## src/rtl/led_slot_scheduler.sv

```systemverilog
// Time-shared PWM LED scheduler: serves one enabled LED per slot,
// round-robin, with a shadow duty array written over a simple cfg port.
module led_slot_scheduler #(
   parameter int PWM_BITS = 10,
   parameter int NUM_LEDS = 5
) (
   input  logic                CLK,
   input  logic                RST,
   input  logic                EN,
   input  logic                CFG_WE,
   input  logic [2:0]          CFG_ADDR,
   input  logic [PWM_BITS-1:0] CFG_DUTY,
   output logic                CFG_ACK,
   output logic                CFG_ERR,
   output logic [NUM_LEDS-1:0] LED,
   output logic [2:0]          SLOT,
   output logic                FRAME_DONE
);

   typedef enum logic [1:0] {IDLE, SELECT, ACTIVE} state_t;

   localparam logic [PWM_BITS-1:0] CNT_MAX = '1;
   localparam logic [3:0]          NL      = 4'(NUM_LEDS);

   state_t              state, state_nx;
   logic [PWM_BITS-1:0] shadow [NUM_LEDS];
   logic [PWM_BITS-1:0] active_duty;
   logic [PWM_BITS-1:0] cnt;
   logic [2:0]          ptr;
   logic [NUM_LEDS-1:0] nz;
   logic [3:0]          sel;
   logic [3:0]          nxt;
   logic [2:0]          slot_inc;
   logic                slot_end;
   logic                addr_ok;

   function automatic logic [2:0] wrap(input logic [3:0] v);
      logic [3:0] r;
      r = (v >= NL) ? v - NL : v;
      return r[2:0];
   endfunction

   // {found, index} of the first nonzero duty at or after start
   function automatic logic [3:0] find_nz(
      input logic [NUM_LEDS-1:0] nzv,
      input logic [2:0]          start
   );
      logic [3:0] r;
      logic [2:0] p;
      r = '0;
      for (int k = NUM_LEDS - 1; k >= 0; k--) begin
         p = wrap({1'b0, start} + 4'(k));
         if (nzv[p]) r = {1'b1, p};
      end
      return r;
   endfunction

   always_comb begin
      for (int i = 0; i < NUM_LEDS; i++) nz[i] = |shadow[i];
   end

   assign addr_ok  = ({1'b0, CFG_ADDR} < NL);
   assign slot_inc = wrap({1'b0, SLOT} + 4'd1);
   assign sel      = find_nz(nz, ptr);
   assign nxt      = find_nz(nz, slot_inc);
   assign slot_end = (state == ACTIVE) && (cnt == CNT_MAX);

   always_comb begin
      state_nx   = state;
      LED        = '0;
      FRAME_DONE = 1'b0;
      unique case (state)
         IDLE: begin
            if (EN && (|nz)) state_nx = SELECT;
         end
         SELECT: begin
            state_nx = sel[3] ? ACTIVE : IDLE;
         end
         ACTIVE: begin
            LED[SLOT] = (cnt < active_duty);
            if (cnt == CNT_MAX) begin
               state_nx   = EN ? SELECT : IDLE;
               FRAME_DONE = !EN || !nxt[3] || (nxt[2:0] <= SLOT);
            end
         end
         default: state_nx = IDLE;
      endcase
   end

   always_ff @(posedge CLK or posedge RST) begin
      if (RST) begin
         state       <= IDLE;
         ptr         <= '0;
         SLOT        <= '0;
         cnt         <= '0;
         active_duty <= '0;
         CFG_ACK     <= 1'b0;
         CFG_ERR     <= 1'b0;
         for (int i = 0; i < NUM_LEDS; i++) shadow[i] <= '0;
      end else begin
         state   <= state_nx;
         CFG_ACK <= CFG_WE;
         CFG_ERR <= CFG_WE && !addr_ok;
         if (CFG_WE && addr_ok) shadow[CFG_ADDR] <= CFG_DUTY;
         unique case (state)
            IDLE: ptr <= '0;
            SELECT: begin
               if (sel[3]) begin
                  SLOT        <= sel[2:0];
                  active_duty <= shadow[sel[2:0]];
                  cnt         <= '0;
               end
            end
            ACTIVE: begin
               cnt <= cnt + 1'b1;
               if (slot_end) ptr <= slot_inc;
            end
            default: ptr <= '0;
         endcase
      end
   end

endmodule

```

## config.mk

```make
export PLATFORM = ihp-sg13g2
export DESIGN_NAME = led_slot_scheduler
export DESIGN_NICKNAME = d
export VERILOG_FILES = /design/src/rtl/led_slot_scheduler.sv
export SDC_FILE = /design/constraint.sdc
export NUM_CORES = 1
export LEC_CHECK = 0
export BUFFER_PORTS_ARGS = -buffer_cell sg13g2_buf_4
export CORE_ASPECT_RATIO = 1.4
export CORE_UTILIZATION = 45
export CTS_CLUSTER_DIAMETER = 150
export DETAILED_ROUTE_END_ITERATION = 12
export MAX_ROUTING_LAYER = Metal4
export SLEW_MARGIN = 20
export SYNTH_ARGS = -nofsm -noshare
export SYNTH_HDL_FRONTEND = slang
export SYNTH_SLANG_ARGS = --single-unit
export TNS_END_PERCENT = 5
```

## constraint.sdc

```tcl
create_clock -name CLK -period 2.85 [get_ports CLK]
set_clock_uncertainty 0.1 [all_clocks]
set_input_delay 0.4275 -clock CLK [delete_from_list [all_inputs] [get_ports CLK]]
set_output_delay 0.4275 -clock CLK [all_outputs]
set_load 0.01 [all_outputs]
```

# After elaboration in Yosys (flattened, before gate mapping)

Cells that the tools add are included.

Register bits: 80
Output and inout port bits: 11

Add/subtract/negate cells: 21
Magnitude comparators: 29
Equal/unequal tests: 7
Multiplexer cells: 61
Bitwise operators: 4
Reductions and logical operators: 23

Operators with widths:

| cell                                                              | count |
|---|---|
| bitwise mux 50 bit                                                | 1 |
| OR reduction 10 bit                                               | 5 |
| OR reduction 50 bit                                               | 1 |
| less-than comparator 3 x 4 -> 1 bit, second input constant        | 11 |
| two-way mux 10 bit                                                | 4 |
| two-way mux 4 bit                                                 | 10 |
| greater-or-equal comparator 4 x 3 -> 1 bit, second input constant | 9 |
| two-way mux 3 bit                                                 | 12 |
| subtractor 3 bit, second input constant                           | 11 |
| binary-select mux 1 bit (select 3 bit)                            | 10 |
| binary-select mux 10 bit (select 3 bit)                           | 1 |
| demux 10 bit (select 3 bit)                                       | 1 |
| one-hot mux 10 bit (2 select lines)                               | 1 |
| adder 3 x 2 -> 4 bit, second input constant                       | 4 |
| two-way mux 1 bit                                                 | 14 |
| adder 3 x 1 -> 4 bit, second input constant                       | 3 |
| adder 10 x 1 -> 10 bit, second input constant                     | 1 |
| equality test 10 bit, second input constant                       | 1 |
| less-than comparator 10 bit                                       | 1 |
| adder 3 x 3 -> 4 bit, second input constant                       | 2 |
| greater-or-equal comparator 4 bit, second input constant          | 2 |
| inverter 3 -> 4 bit                                               | 2 |
| AND reduction 2 bit                                               | 4 |
| greater-or-equal comparator 3 bit, second input constant          | 2 |
| 20 further kinds                                                  | 32 |

# Depth between registers and ports, before layout

Gate-level depths: netlist (run 1).

Word-level depth: 18
Gate-level depth with buffers: 14

# Least setup slack after synthesis (run 1)

No wires, ideal clock.

Path type: register -> output
From: reg shadow[33] (netlist bit)
To: out FRAME_DONE
Arrival time: 1.648 ns
Path slack: 0.674 ns
Cell stages (with the launch flop): 13
Path buffers: 2
Cell sequence: dfrbpq_1 -> nor4_2 -> nand3_1 -> buf_4 -> mux2_1 -> a21o_1 -> a221oi_1 -> buf_2 -> or2_1 -> nand4_1 -> nand3_1 -> and4_1 -> a21oi_1

Word-level cells in the longest chain between the ends: 13
Elaborated cells on any way between the ends: 22
Those cells by class: order compare: 1; mux: 17; reduce/logical: 4

Ends and longest elaborated chain:

| element                                                                                | RTL line | text |
|---|---|---|
| from (decl)                                                                            | 26       | `logic [PWM_BITS-1:0] shadow [NUM_LEDS];` |
| from (signal, indexed assignment)                                                      | 104      | `if (CFG_WE && addr_ok) shadow[CFG_ADDR] <= CFG_DUTY;` |
| OR reduction 10 bit (*)                                                                | 59       | `for (int i = 0; i < NUM_LEDS; i++) nz[i] = \|shadow[i];` |
| binary-select mux 1 bit (select 3 bit)                                                 | 53       | `if (nzv[p]) r = {1'b1, p};` |
| two-way mux 1 bit (not written as such)                                                | 53       |  |
| two-way mux 4 bit (4 in a row)                                                         | 53       |  |
| two-way mux 4 bit (*)                                                                  | 53       |  |
| parallel branches: the longest is 2 deep, another holds less-or-equal comparator 3 bit | -        |  |
| logical OR 1 bit (*)                                                                   | 83       | `FRAME_DONE = !EN \|\| !nxt[3] \|\| (nxt[2:0] <= SLOT);` |
| two-way mux 1 bit (*)                                                                  | 81       | `if (cnt == CNT_MAX) begin` |
| two-way mux 1 bit (*)                                                                  | 72       | `unique case (state)` |
| to (decl)                                                                              | 17       | `output logic FRAME_DONE` |

Mark *: on every way between the ends. The select of a mux whose other input is x is not followed.

# Worst setup path after layout (run 1)

From: reg shadow[2] (netlist bit)
To: out FRAME_DONE

The elaborated chain is that of the path after synthesis.

==> results of run 1 <==
per-layer routing:
metal	global-route usage, %	vias to the layer above	share of wire (%)
Metal1	-	2170	-
Metal2	20.3	2088	52
Metal3	11.7	217	40
Metal4	1.03	0	8.2
Metal5	-	-	0
worst max-delay path by stage:
stage | startpoint | end | slack [ns] | cells past startpoint
after detailed placement | shadow[43] | FRAME_DONE | 0.22 | 12
after floorplan | shadow[33] | FRAME_DONE | 0.67 | 12
final | shadow[2] | FRAME_DONE | 0.12 | 11
after global routing | shadow[46] | FRAME_DONE | -0.01 | 13
after global placement | shadow[43] | FRAME_DONE | 0.21 | 12
after CTS | shadow[49] | FRAME_DONE | 0.02 | 12
critical path, stage by stage (launching register included):
cell      delay [ns]
dfrbpq_1        0.21
nor4_2          0.17
nand4_1         0.36
buf_1           0.21
mux2_1          0.15
mux2_1          0.13
a22oi_1         0.12
nand4_1         0.15
nand3_1         0.10
and4_1          0.16
a21oi_2         0.06
buf_4           0.08
Yosys cell counts, drive strengths merged (7+ instances only):
library cell | instances | area (um^2)
a21oi | 17 | 160
nand2b | 13 | 123
nand4 | 11 | 120
o21ai | 43 | 390
a22oi | 21 | 228
nor4 | 10 | 142
dfrbpq | 80 | 3920
inv | 25 | 142
or4 | 7 | 102
and4 | 8 | 116
mux2 | 78 | 1420
nor2 | 39 | 294
a221oi | 20 | 290
a21o | 9 | 114
buf | 45 | 619
nand2 | 49 | 363
nor3 | 17 | 169
nand3 | 19 | 172
and2 | 10 | 90.7
through the flow:
| step | worst slack, ns | TNS [ns] | cell area (um^2) | cells | util, % |
|---|---|---|---|---|---|
| 2_1_floorplan | 0.674 | 0 | 9290 | 549 | - |
| 3_3_place_gp | 0.208 | 0 | 9480 | 587 | 47.1 |
| 3_5_place_dp | 0.216 | 0 | 9480 | 587 | 47.1 |
| 4_1_cts | 0.0243 | 0 | 10200 | 605 | 50.9 |
| 5_1_grt | -0.0119 | -0.0119 | 10300 | 611 | 51.3 |
| 6_report | 0.124 | 0 | 10300 | 611 | 51.3 |
power groups by stage:
stage / clock network, uW / registers [uW] / logic [uW]
final: 1190 / 2000 / 561
after global routing: 1250 / 2030 / 630
after CTS: 1200 / 2000 / 558
after detailed placement: 0 / 2010 / 555
after global placement: 0 / 2010 / 544
after floorplan: 0 / 1950 / 462
placed cells by master, fill, tap and decap left out, drive strengths merged:
cell type	instances
or4	7
nor2b	6
inv	25
o21ai	43
a21o	9
nor3	17
or2	6
and2	10
dfrbpq	80
nor2	39
xor2	2
a22oi	21
nand3	19
nor4	10
or3	3
and3	3
a21oi	17
mux2	78
xnor2	2
nand2	49
a221oi	20
nand4	11
and4	8
nand3b	6
nand2b	13
buf	107
flip-flops by register name, summed over array words and instances, names as in the netlist:
| name | cells |
|---|---|
| SLOT | 3 |
| state | 2 |
| CFG_ACK | 1 |
| shadow | 50 |
| cnt | 10 |
| CFG_ERR | 1 |
| active_duty | 10 |
| ptr | 3 |
logic make-up (layout without fill, tap and decap cells):
kind of cell	Yosys count	after routing
muxes	78	78
buffers and inverters	70	132
DFF	80	80
AOI/OAI and AO/OA	110	110
and+or+nand+nor	207	207
xor gates and xnor gates	4	4
layout make-up:
type / count / area (um^2) / share of cell area [%]
Inverter: 25 / 142 / 1.37
Clock buffer: 17 / 749 / 7.26
Sequential cell: 80 / 3920 / 38.0
Timing Repair Buffer: 90 / 860 / 8.33
Multi-Input combinational cell: 399 / 4640 / 45.0
what timing repair did:
| item | 4_1_cts | 5_1_grt |
|---|---|---|
| gates cloned | 0 | 0 |
| pin swaps | 1 | 9 |
| setup endpoints to repair | 1 | 1 |
| gates resized for setup | 1 | 8 |
| setup buffers | 1 | 6 |
==> results.json, run 1 <==
{
  "clock-sinks": 80,
  "numCtsBuffers": 17,
  "fin_hold_ws_ns": 0.138,
  "cp-end-kind": "output port",
  "drive_above_1_share_pct": 11.8,
  "timing.reg2reg.setup_slack_ns": 0.20,
  "floorplan.rows": 44,
  "p_switching_uw": 781,
  "p_seq_share_pct": 53.4,
  "syn-num-nets": 566,
  "required_ns": 2.32,
  "synthMuxAreaShare_pct": 15.3,
  "crit_path_start_kind": "register",
  "tightest_slew_ns": 0.614,
  "fin_crit_ns": 2.73,
  "antenna_cells": 0,
  "maxCapViolCount": 0,
  "wl_per_cell_um": 30.3,
  "reg2reg_from": "ptr[1]",
  "min_to": "CFG_ACK",
  "wl_metal4_um": 1520,
  "core_area_um2": 20100,
  "clk_latency_ns": 0.29,
  "r2r_end": "active_duty[8]",
  "leakage_uw": 0.676,
  "relSlewSlack_pct": 75.5,
  "portBuffers": 27,
  "nWellTaps": 0,
  "crit_fanout": 5,
  "violations": "max-fanout violations",
  "ys_types": 38,
  "dr.pass1.iters": 4,
  "grt_pass1_wl_um": 29100,
  "grt_start_max_net_pins": 17,
  "p_int_uw": 2970,
  "worstHoldStart": "CFG_WE",
  "power_uw": 3750,
  "p_per_area_nw_per_um2": 363,
  "antenna_found_initial": 0,
  "cp_data_arrival_time_ns": 2.20,
  "synth_seq_cells": 80,
  "cts-root-buf": "buf_8",
  "grt_pass1_vias": 4399,
  "synth-compound-area-share_pct": 12.7,
  "start_util_pct": 46.2,
  "finalHoldViolCount": 0,
  "yosys_warnings": 1,
  "postSynthCellCount": 549,
  "hpwl_um": 14500,
  "wl_um": 18500,
  "clkPwrFrac_pct": 31.7,
  "hold_depth": 1,
  "antenna_left": 0,
  "cts_buffer_depth": 2,
  "path_clk_slew_ns": 0.03,
  "metal2_length_um": 9550,
  "die_x_um": 156,
  "via_count": 4475,
  "syn_area_per_cell_um2": 16.9,
  "status": "finished with violations",
  "globalplace.congestion": 0.622,
  "finalSetupViolCount": 0,
  "top_level_ports": 28,
  "slew_viol_final": 0,
  "die_area_um2": 32100,
  "peakVddDrop_mv": 4.41,
  "synth_simple_gate_area_share_pct": 21.0,
  "reg2regPathDepth": 13,
  "hp-class": "input pin to register",
  "finalCritPeriodShare_pct": 95.6,
  "crit_type": "register to output port",
  "synth_xor_area_share_pct": 0.625,
  "die_h_um": 205,
  "p_comb_share_pct": 15.0,
  "via_per_inst": 7.32,
  "wl_metal3_um": 7460,
  "synth_comb_area_leader": "simple AND/OR/NAND/NOR gates",
  "n_fill_cell": 1137,
  "syn2layout_area_growth_pct": 11.0,
  "grt_overflow_total": 0,
  "h-tree-depth": 4,
  "cts-hold-fix-buffers": 0,
  "rsz0062_at_grt": "true",
  "drtIter0Drc": 351,
  "cts_tree": "built",
  "drc": 0,
  "fin_nets": 630,
  "yosysSeqAreaShare_pct": 42.2,
  "synth_area_um2": 9290,
  "max_freq_mhz": 367,
  "ys.flop_type": "dfrbpq_1",
  "grtUsageTotal_pct": 11.0,
  "drv_fanout": 1,
  "switching_share_pct": 20.8
}
(Power assumes the default switching activity.)
==> inputs of run 2 (changes only) <==
Settings changed: CORE_MARGIN set to 22, PLACE_DENSITY_LB_ADDON set to 0.1.
==> run 2 against run 1 <==
Effect of this change: the flow still finishes with violations (max-fanout violations); total power grew 0.28%; highest routed layer unchanged; design area shrank 0.18%; non-clock buffer count shrank 2; cell count shrank 0.33%; critical path depth grew 2; critical endpoint unchanged.
==> results.json, run 2 (synthesized netlist as in run 1, its figures left out) <==
{
  "status": "finished with violations",
  "violations": "max-fanout violations",
  "grt_overflow_total": 0,
  "numCtsBuffers": 17,
  "floorplan.rows": 44,
  "fin_hold_ws_ns": 0.133,
  "cp_data_arrival_time_ns": 2.17,
  "grtUsageTotal_pct": 10.6,
  "critPathTopFamily": "simple AND/OR/NAND/NOR gates",
  "via_count": 4393,
  "grt_pass1_vias": 4401,
  "antenna_left": 0,
  "die_x_um": 165,
  "cts_buffer_depth": 2,
  "h-tree-depth": 4,
  "crit_fanout": 5,
  "p_per_area_nw_per_um2": 365,
  "slowest_delay_ns": 0.23,
  "nWellTaps": 0,
  "power_uw": 3760,
  "required_ns": 2.32,
  "metal2_length_um": 10200,
  "largest_registers": "shadow x50, active_duty x10, cnt x10",
  "leakage_uw": 0.683,
  "fin_crit_ns": 2.69,
  "finalSetupViolCount": 0,
  "wl_metal3_um": 7780,
  "crit_path_start_kind": "register",
  "die_h_um": 214,
  "clk_latency_ns": 0.30,
  "cts_tree": "built",
  "crit_buf_inv": 3,
  "drive_above_1_share_pct": 11.0,
  "via_per_inst": 7.21,
  "dp.cells": 588,
  "crit_type": "register to output port",
  "relSlewSlack_pct": 78.4,
  "peakVddDrop_mv": 4.59,
  "final_common_cell": "dfrbpq_1",
  "start_util_pct": 46.2,
  "largest_reg_flops": 50,
  "top_register": "shadow",
  "fin_nets": 628,
  "cts-root-buf": "buf_8",
  "cts-hold-fix-buffers": 0,
  "top_level_ports": 28,
  "slew_viol_final": 0,
  "drv_fanout": 1,
  "max_freq_mhz": 371,
  "die_area_um2": 35400,
  "antenna_found_initial": 0,
  "path_clk_slew_ns": 0.03,
  "maxCapViolCount": 0,
  "drtIter0Drc": 298,
  "grt_start_max_net_pins": 17,
  "cp_slowest_cell": "nor4_2",
  "crit_chain": "nor4_2, nand3_1, buf_4, buf_1, mux2_1, a21o_1, a221oi_1, or2_1, nand4_1, nand3_1, and4_1, a21oi_1, buf_4",
  "wl_metal4_um": 1070,
  "finalCritPeriodShare_pct": 94.5,
  "grt_pass1_wl_um": 30100,
  "clock-sinks": 80,
  "cp-end-kind": "output port",
  "wl_per_cell_um": 31.3,
  "portBuffers": 27,
  "stdcell_count": 609,
  "globalplace.congestion": 0.629,
  "syn2layout_area_growth_pct": 10.8,
  "hp-class": "input pin to register",
  "final_cell_mix": "dfrbpq_1 (80), mux2_1 (75), buf_1 (56), nand2_1 (47), o21ai_1 (43)",
  "dr.pass1.iters": 4,
  "wl_um": 19100,
  "core_area_um2": 20100,
  "hpwl_um": 15100,
  "n_fill_cell": 1115,
  "tightest_slew_ns": 0.541,
  "drc": 0,
  "finalHoldViolCount": 0,
  "antenna_cells": 0
}
==> run 2: cell types whose count changed in the layout (fill, tap and decap cells not counted), moves of 2 or more <==
cell / previous run / this run
dfrbpq_2: 2 / 0
buf_2: 6 / 3
dfrbpq_1: 78 / 80
buf_4: 27 / 29
==> run 2: final timing paths <==
| path | startpoint | to | slack, ns | cells after the start |
|---|---|---|---|---|
| setup / recovery | shadow[35] | FRAME_DONE | 0.16 | 13 |
| hold / removal | CFG_WE | CFG_ACK | 0.13 | 1 |
| setup reg to reg | shadow[44] | active_duty[2] | 0.38 | 13 |
| hold reg to reg | state[0] | state[0] | 0.19 | 1 |
| max in group asynchronous | RST | cnt[9] | 1.69 | 4 |
| min in group asynchronous | RST | shadow[10] | 0.38 | 2 |
==> run 2: layer usage <==
metal | part of all wire, % | vias up | track usage, %
Metal1 | - | 2170 | -
Metal2 | 54 | 2066 | 20.0
Metal3 | 41 | 157 | 11.0
Metal4 | 5.6 | 0 | 0.539
Metal5 | 0 | - | -
==> run 2: repair_timing <==
action,CTS,global route
setup buffers,0,4
resized for setup,1,2
pin swaps,0,5
setup endpoints to repair,1,1
==> run 2: power breakdown <==
part / internal (uW) / switching [uW]
registers: 1860 / 145
clock network: 839 / 360
logic: 272 / 288
total: 2970 / 793
==> run 2: through the flow <==
step / worst slack, ns / TNS (ns) / area (um^2) / util (%)
after floorplan: 0.674 / 0 / 9290 / -
after global placement: 0.315 / 0 / 9490 / 47.2
after detailed placement: 0.308 / 0 / 9490 / 47.2
after CTS: 0.0282 / 0 / 10300 / 51.0
after global routing: -0.0470 / -0.0470 / 10300 / 51.2
final: 0.157 / 0 / 10300 / 51.2
==> run 2: cell type report <==
type                       instances  area [um^2]  share of cell area (%)
clock buffer                      17          749                    7.28
inverter                          25          142                    1.37
multi-input combinational        399         4640                    45.0
sequential                        80         3920                    38.0
timing repair buffer              88          855                    8.30
==> inputs of run 3 (changes only) <==
Settings changed: GPL_TIMING_DRIVEN set to 0.
==> run 3 against run 2 <==
Effect of this change: the run still ends with max-fanout violations unresolved; first-iteration DRC count rose by 45%; clock power barely moved; utilization rose by 3.2 points; design area rose by 6.2%; combinational power rose by 15%; hold slack got worse by 0.0012 ns.
==> results.json, run 3 (synthesized netlist as in run 1, its figures left out) <==
{
  "core_area_um2": 20100,
  "fin_hold_ws_ns": 0.131,
  "die_h_um": 214,
  "grt_pass1_vias": 4619,
  "cts-root-buf": "buf_8",
  "syn2layout_area_growth_pct": 17.7,
  "p_comb_share_pct": 16.9,
  "setup-tns-final_ns": 0,
  "hp-class": "input pin to register",
  "peakVddDrop_mv": 4.43,
  "floorplan.rows": 44,
  "drtIter0Drc": 432,
  "drv_fanout": 1,
  "fin_crit_ns": 2.80,
  "grt_overflow_total": 0,
  "multiInputGateArea_um2": 4630,
  "via_count": 4669,
  "metal2_length_um": 10700,
  "cp_slowest_cell": "dfrbpq_2",
  "nWellTaps": 0,
  "leakage_uw": 0.651,
  "clk_latency_ns": 0.30,
  "stdcell_count": 655,
  "grtUsageTotal_pct": 11.4,
  "numCtsBuffers": 17,
  "h-tree-depth": 4,
  "finalSetupViolCount": 0,
  "crit_path_start_kind": "register",
  "critPathTopFamily": "simple AND/OR/NAND/NOR gates",
  "switching_share_pct": 21.3,
  "cp_data_arrival_time_ns": 2.27,
  "path_clk_slew_ns": 0.03,
  "start_util_pct": 46.2,
  "violations": "max-fanout violations",
  "hold_depth": 1,
  "largest_reg_flops": 50,
  "cts-hold-fix-buffers": 0,
  "rsz0062_at_grt": "true",
  "final_common_cell": "dfrbpq_1",
  "drc": 0,
  "largest_registers": "shadow x50, active_duty x10, cnt x10",
  "grt_start_max_net_pins": 17,
  "antenna_found_initial": 0,
  "globalplace.congestion": 0.627,
  "tightest_slew_ns": 0.300,
  "antenna_cells": 0,
  "die_x_um": 165,
  "top_register": "shadow",
  "hpwl_um": 16200,
  "p_per_area_nw_per_um2": 350,
  "p_int_uw": 3010,
  "seqCellArea_um2": 3920,
  "reg2regPathDepth": 16,
  "cpMostUsedCell": "buf_4",
  "dr.pass1.iters": 4,
  "fin_nets": 674,
  "crit_chain": "nor4_2, buf_2, nand3_1, buf_4, buf_4, mux2_1, a21o_1, a221oi_1, buf_2, or2_1, nand4_1, nand3_1, and4_1, a21oi_2, buf_4",
  "clock-sinks": 80,
  "required_ns": 2.32,
  "drive_above_1_share_pct": 14.5,
  "wl_metal3_um": 8350,
  "crit_type": "register to output port",
  "cts_buffer_depth": 2,
  "relSlewSlack_pct": 88.0,
  "via_per_inst": 7.13,
  "wl_um": 20600,
  "portBuffers": 27,
  "cp-end-kind": "output port",
  "place_area_um2": 10000,
  "p_seq_share_pct": 51.7,
  "p_switching_uw": 814,
  "cp_num_cells": 15,
  "maxCapViolCount": 0,
  "wl_metal4_um": 1510,
  "die_area_um2": 35400,
  "finalHoldViolCount": 0,
  "n_fill_cell": 1099,
  "grt_pass1_wl_um": 31800,
  "crit_buf_inv": 5,
  "antenna_left": 0,
  "final_area_um2": 10900,
  "status": "finished with violations",
  "top_level_ports": 28,
  "dp.cells": 619,
  "slowest_delay_ns": 0.20,
  "clkPwrFrac_pct": 31.4,
  "wl_per_cell_um": 31.4,
  "crit_fanout": 8,
  "max_freq_mhz": 357,
  "fin_util_pct": 54.4,
  "slew_viol_final": 0,
  "finalCritPeriodShare_pct": 98.2,
  "cts_tree": "built",
  "final_cell_mix": "dfrbpq_1 (79), buf_1 (75), mux2_1 (75), nand2_1 (47), o21ai_1 (43)"
}
[run 3: cell count changes in the layout (fill, tap and decap cells not counted)]
cell	change
a21oi_1	-1
a21oi_2	+1
buf_1	+19
buf_16	+1
buf_2	+5
buf_4	+9
buf_8	+12
dfrbpq_1	-1
dfrbpq_2	+1
nor4_1	+1
nor4_2	-1
[run 3: worst reg2reg max path, stage delays in order (launching register included)]
cell and delay, ns:
dfrbpq_1 0.20, or4_1 0.24, buf_4 0.10, or3_1 0.16
buf_8 0.08, buf_1 0.16, a22oi_1 0.18, and4_1 0.20
buf_8 0.10, nand2_2 0.05, or4_1 0.22, o21ai_1 0.10
buf_8 0.13, buf_8 0.09, mux2_1 0.17, a221oi_1 0.21
a22oi_1 0.09
[run 3: cell type report]
| cell class | count | share of cell area, % |
|---|---|---|
| sequential | 80 | 35.8 |
| multi-input combinational | 399 | 42.3 |
| buffer | 45 | 5.66 |
| timing repair buffer | 89 | 8.03 |
| inverter | 25 | 1.29 |
| clock buffer | 17 | 6.85 |
[run 3: power by group through the flow]
stage               Clock (uW)  Sequential (uW)  Combinational (uW)
floorplan                    0             1950                 462
global placement             0             1990                 604
detailed placement           0             1990                 638
CTS                       1210             1980                 644
global route              1260             2000                 716
finish                    1200             1980                 646
[run 3: path summary, 6_finish.rpt]
kind / startpoint / endpoint / slack [ns]
worst min register to register: state[0] / state[0] / 0.20
worst min-delay path: CFG_WE / CFG_ACK / 0.13
worst max-delay path: shadow[36] / FRAME_DONE / 0.05
min in group asynchronous: RST / ptr[1] / 0.58
worst max register to register: shadow[23] / active_duty[2] / 0.15
max in group asynchronous: RST / shadow[20] / 1.60
[run 3: timing repair]
| action | 4_1_cts | 5_1_grt |
|---|---|---|
| gates resized for setup | 4 | 8 |
| setup endpoints to repair | 8 | 10 |
| setup buffers | 10 | 10 |
| pin swaps | 5 | 9 |
[run 3: metal layers]
| metal | part of all wire, % | vias to the layer above | track usage [%] |
|---|---|---|---|
| Metal2 | 52 | 2205 | 21.8 |
| Metal1 | - | 2261 | - |
| Metal4 | 7.4 | 0 | 0.886 |
| Metal5 | 0 | - | - |
| Metal3 | 41 | 203 | 11.4 |
[run 3: per-stage QoR]
stage / total power [uW] / worst slack [ns]
final: 3830 / 0.0520
after floorplan: 2410 / 0.674
after detailed placement: 2630 / -0.179
after global routing: 3980 / -0.0603
after CTS: 3840 / 0.00934
after global placement: 2600 / 0.145
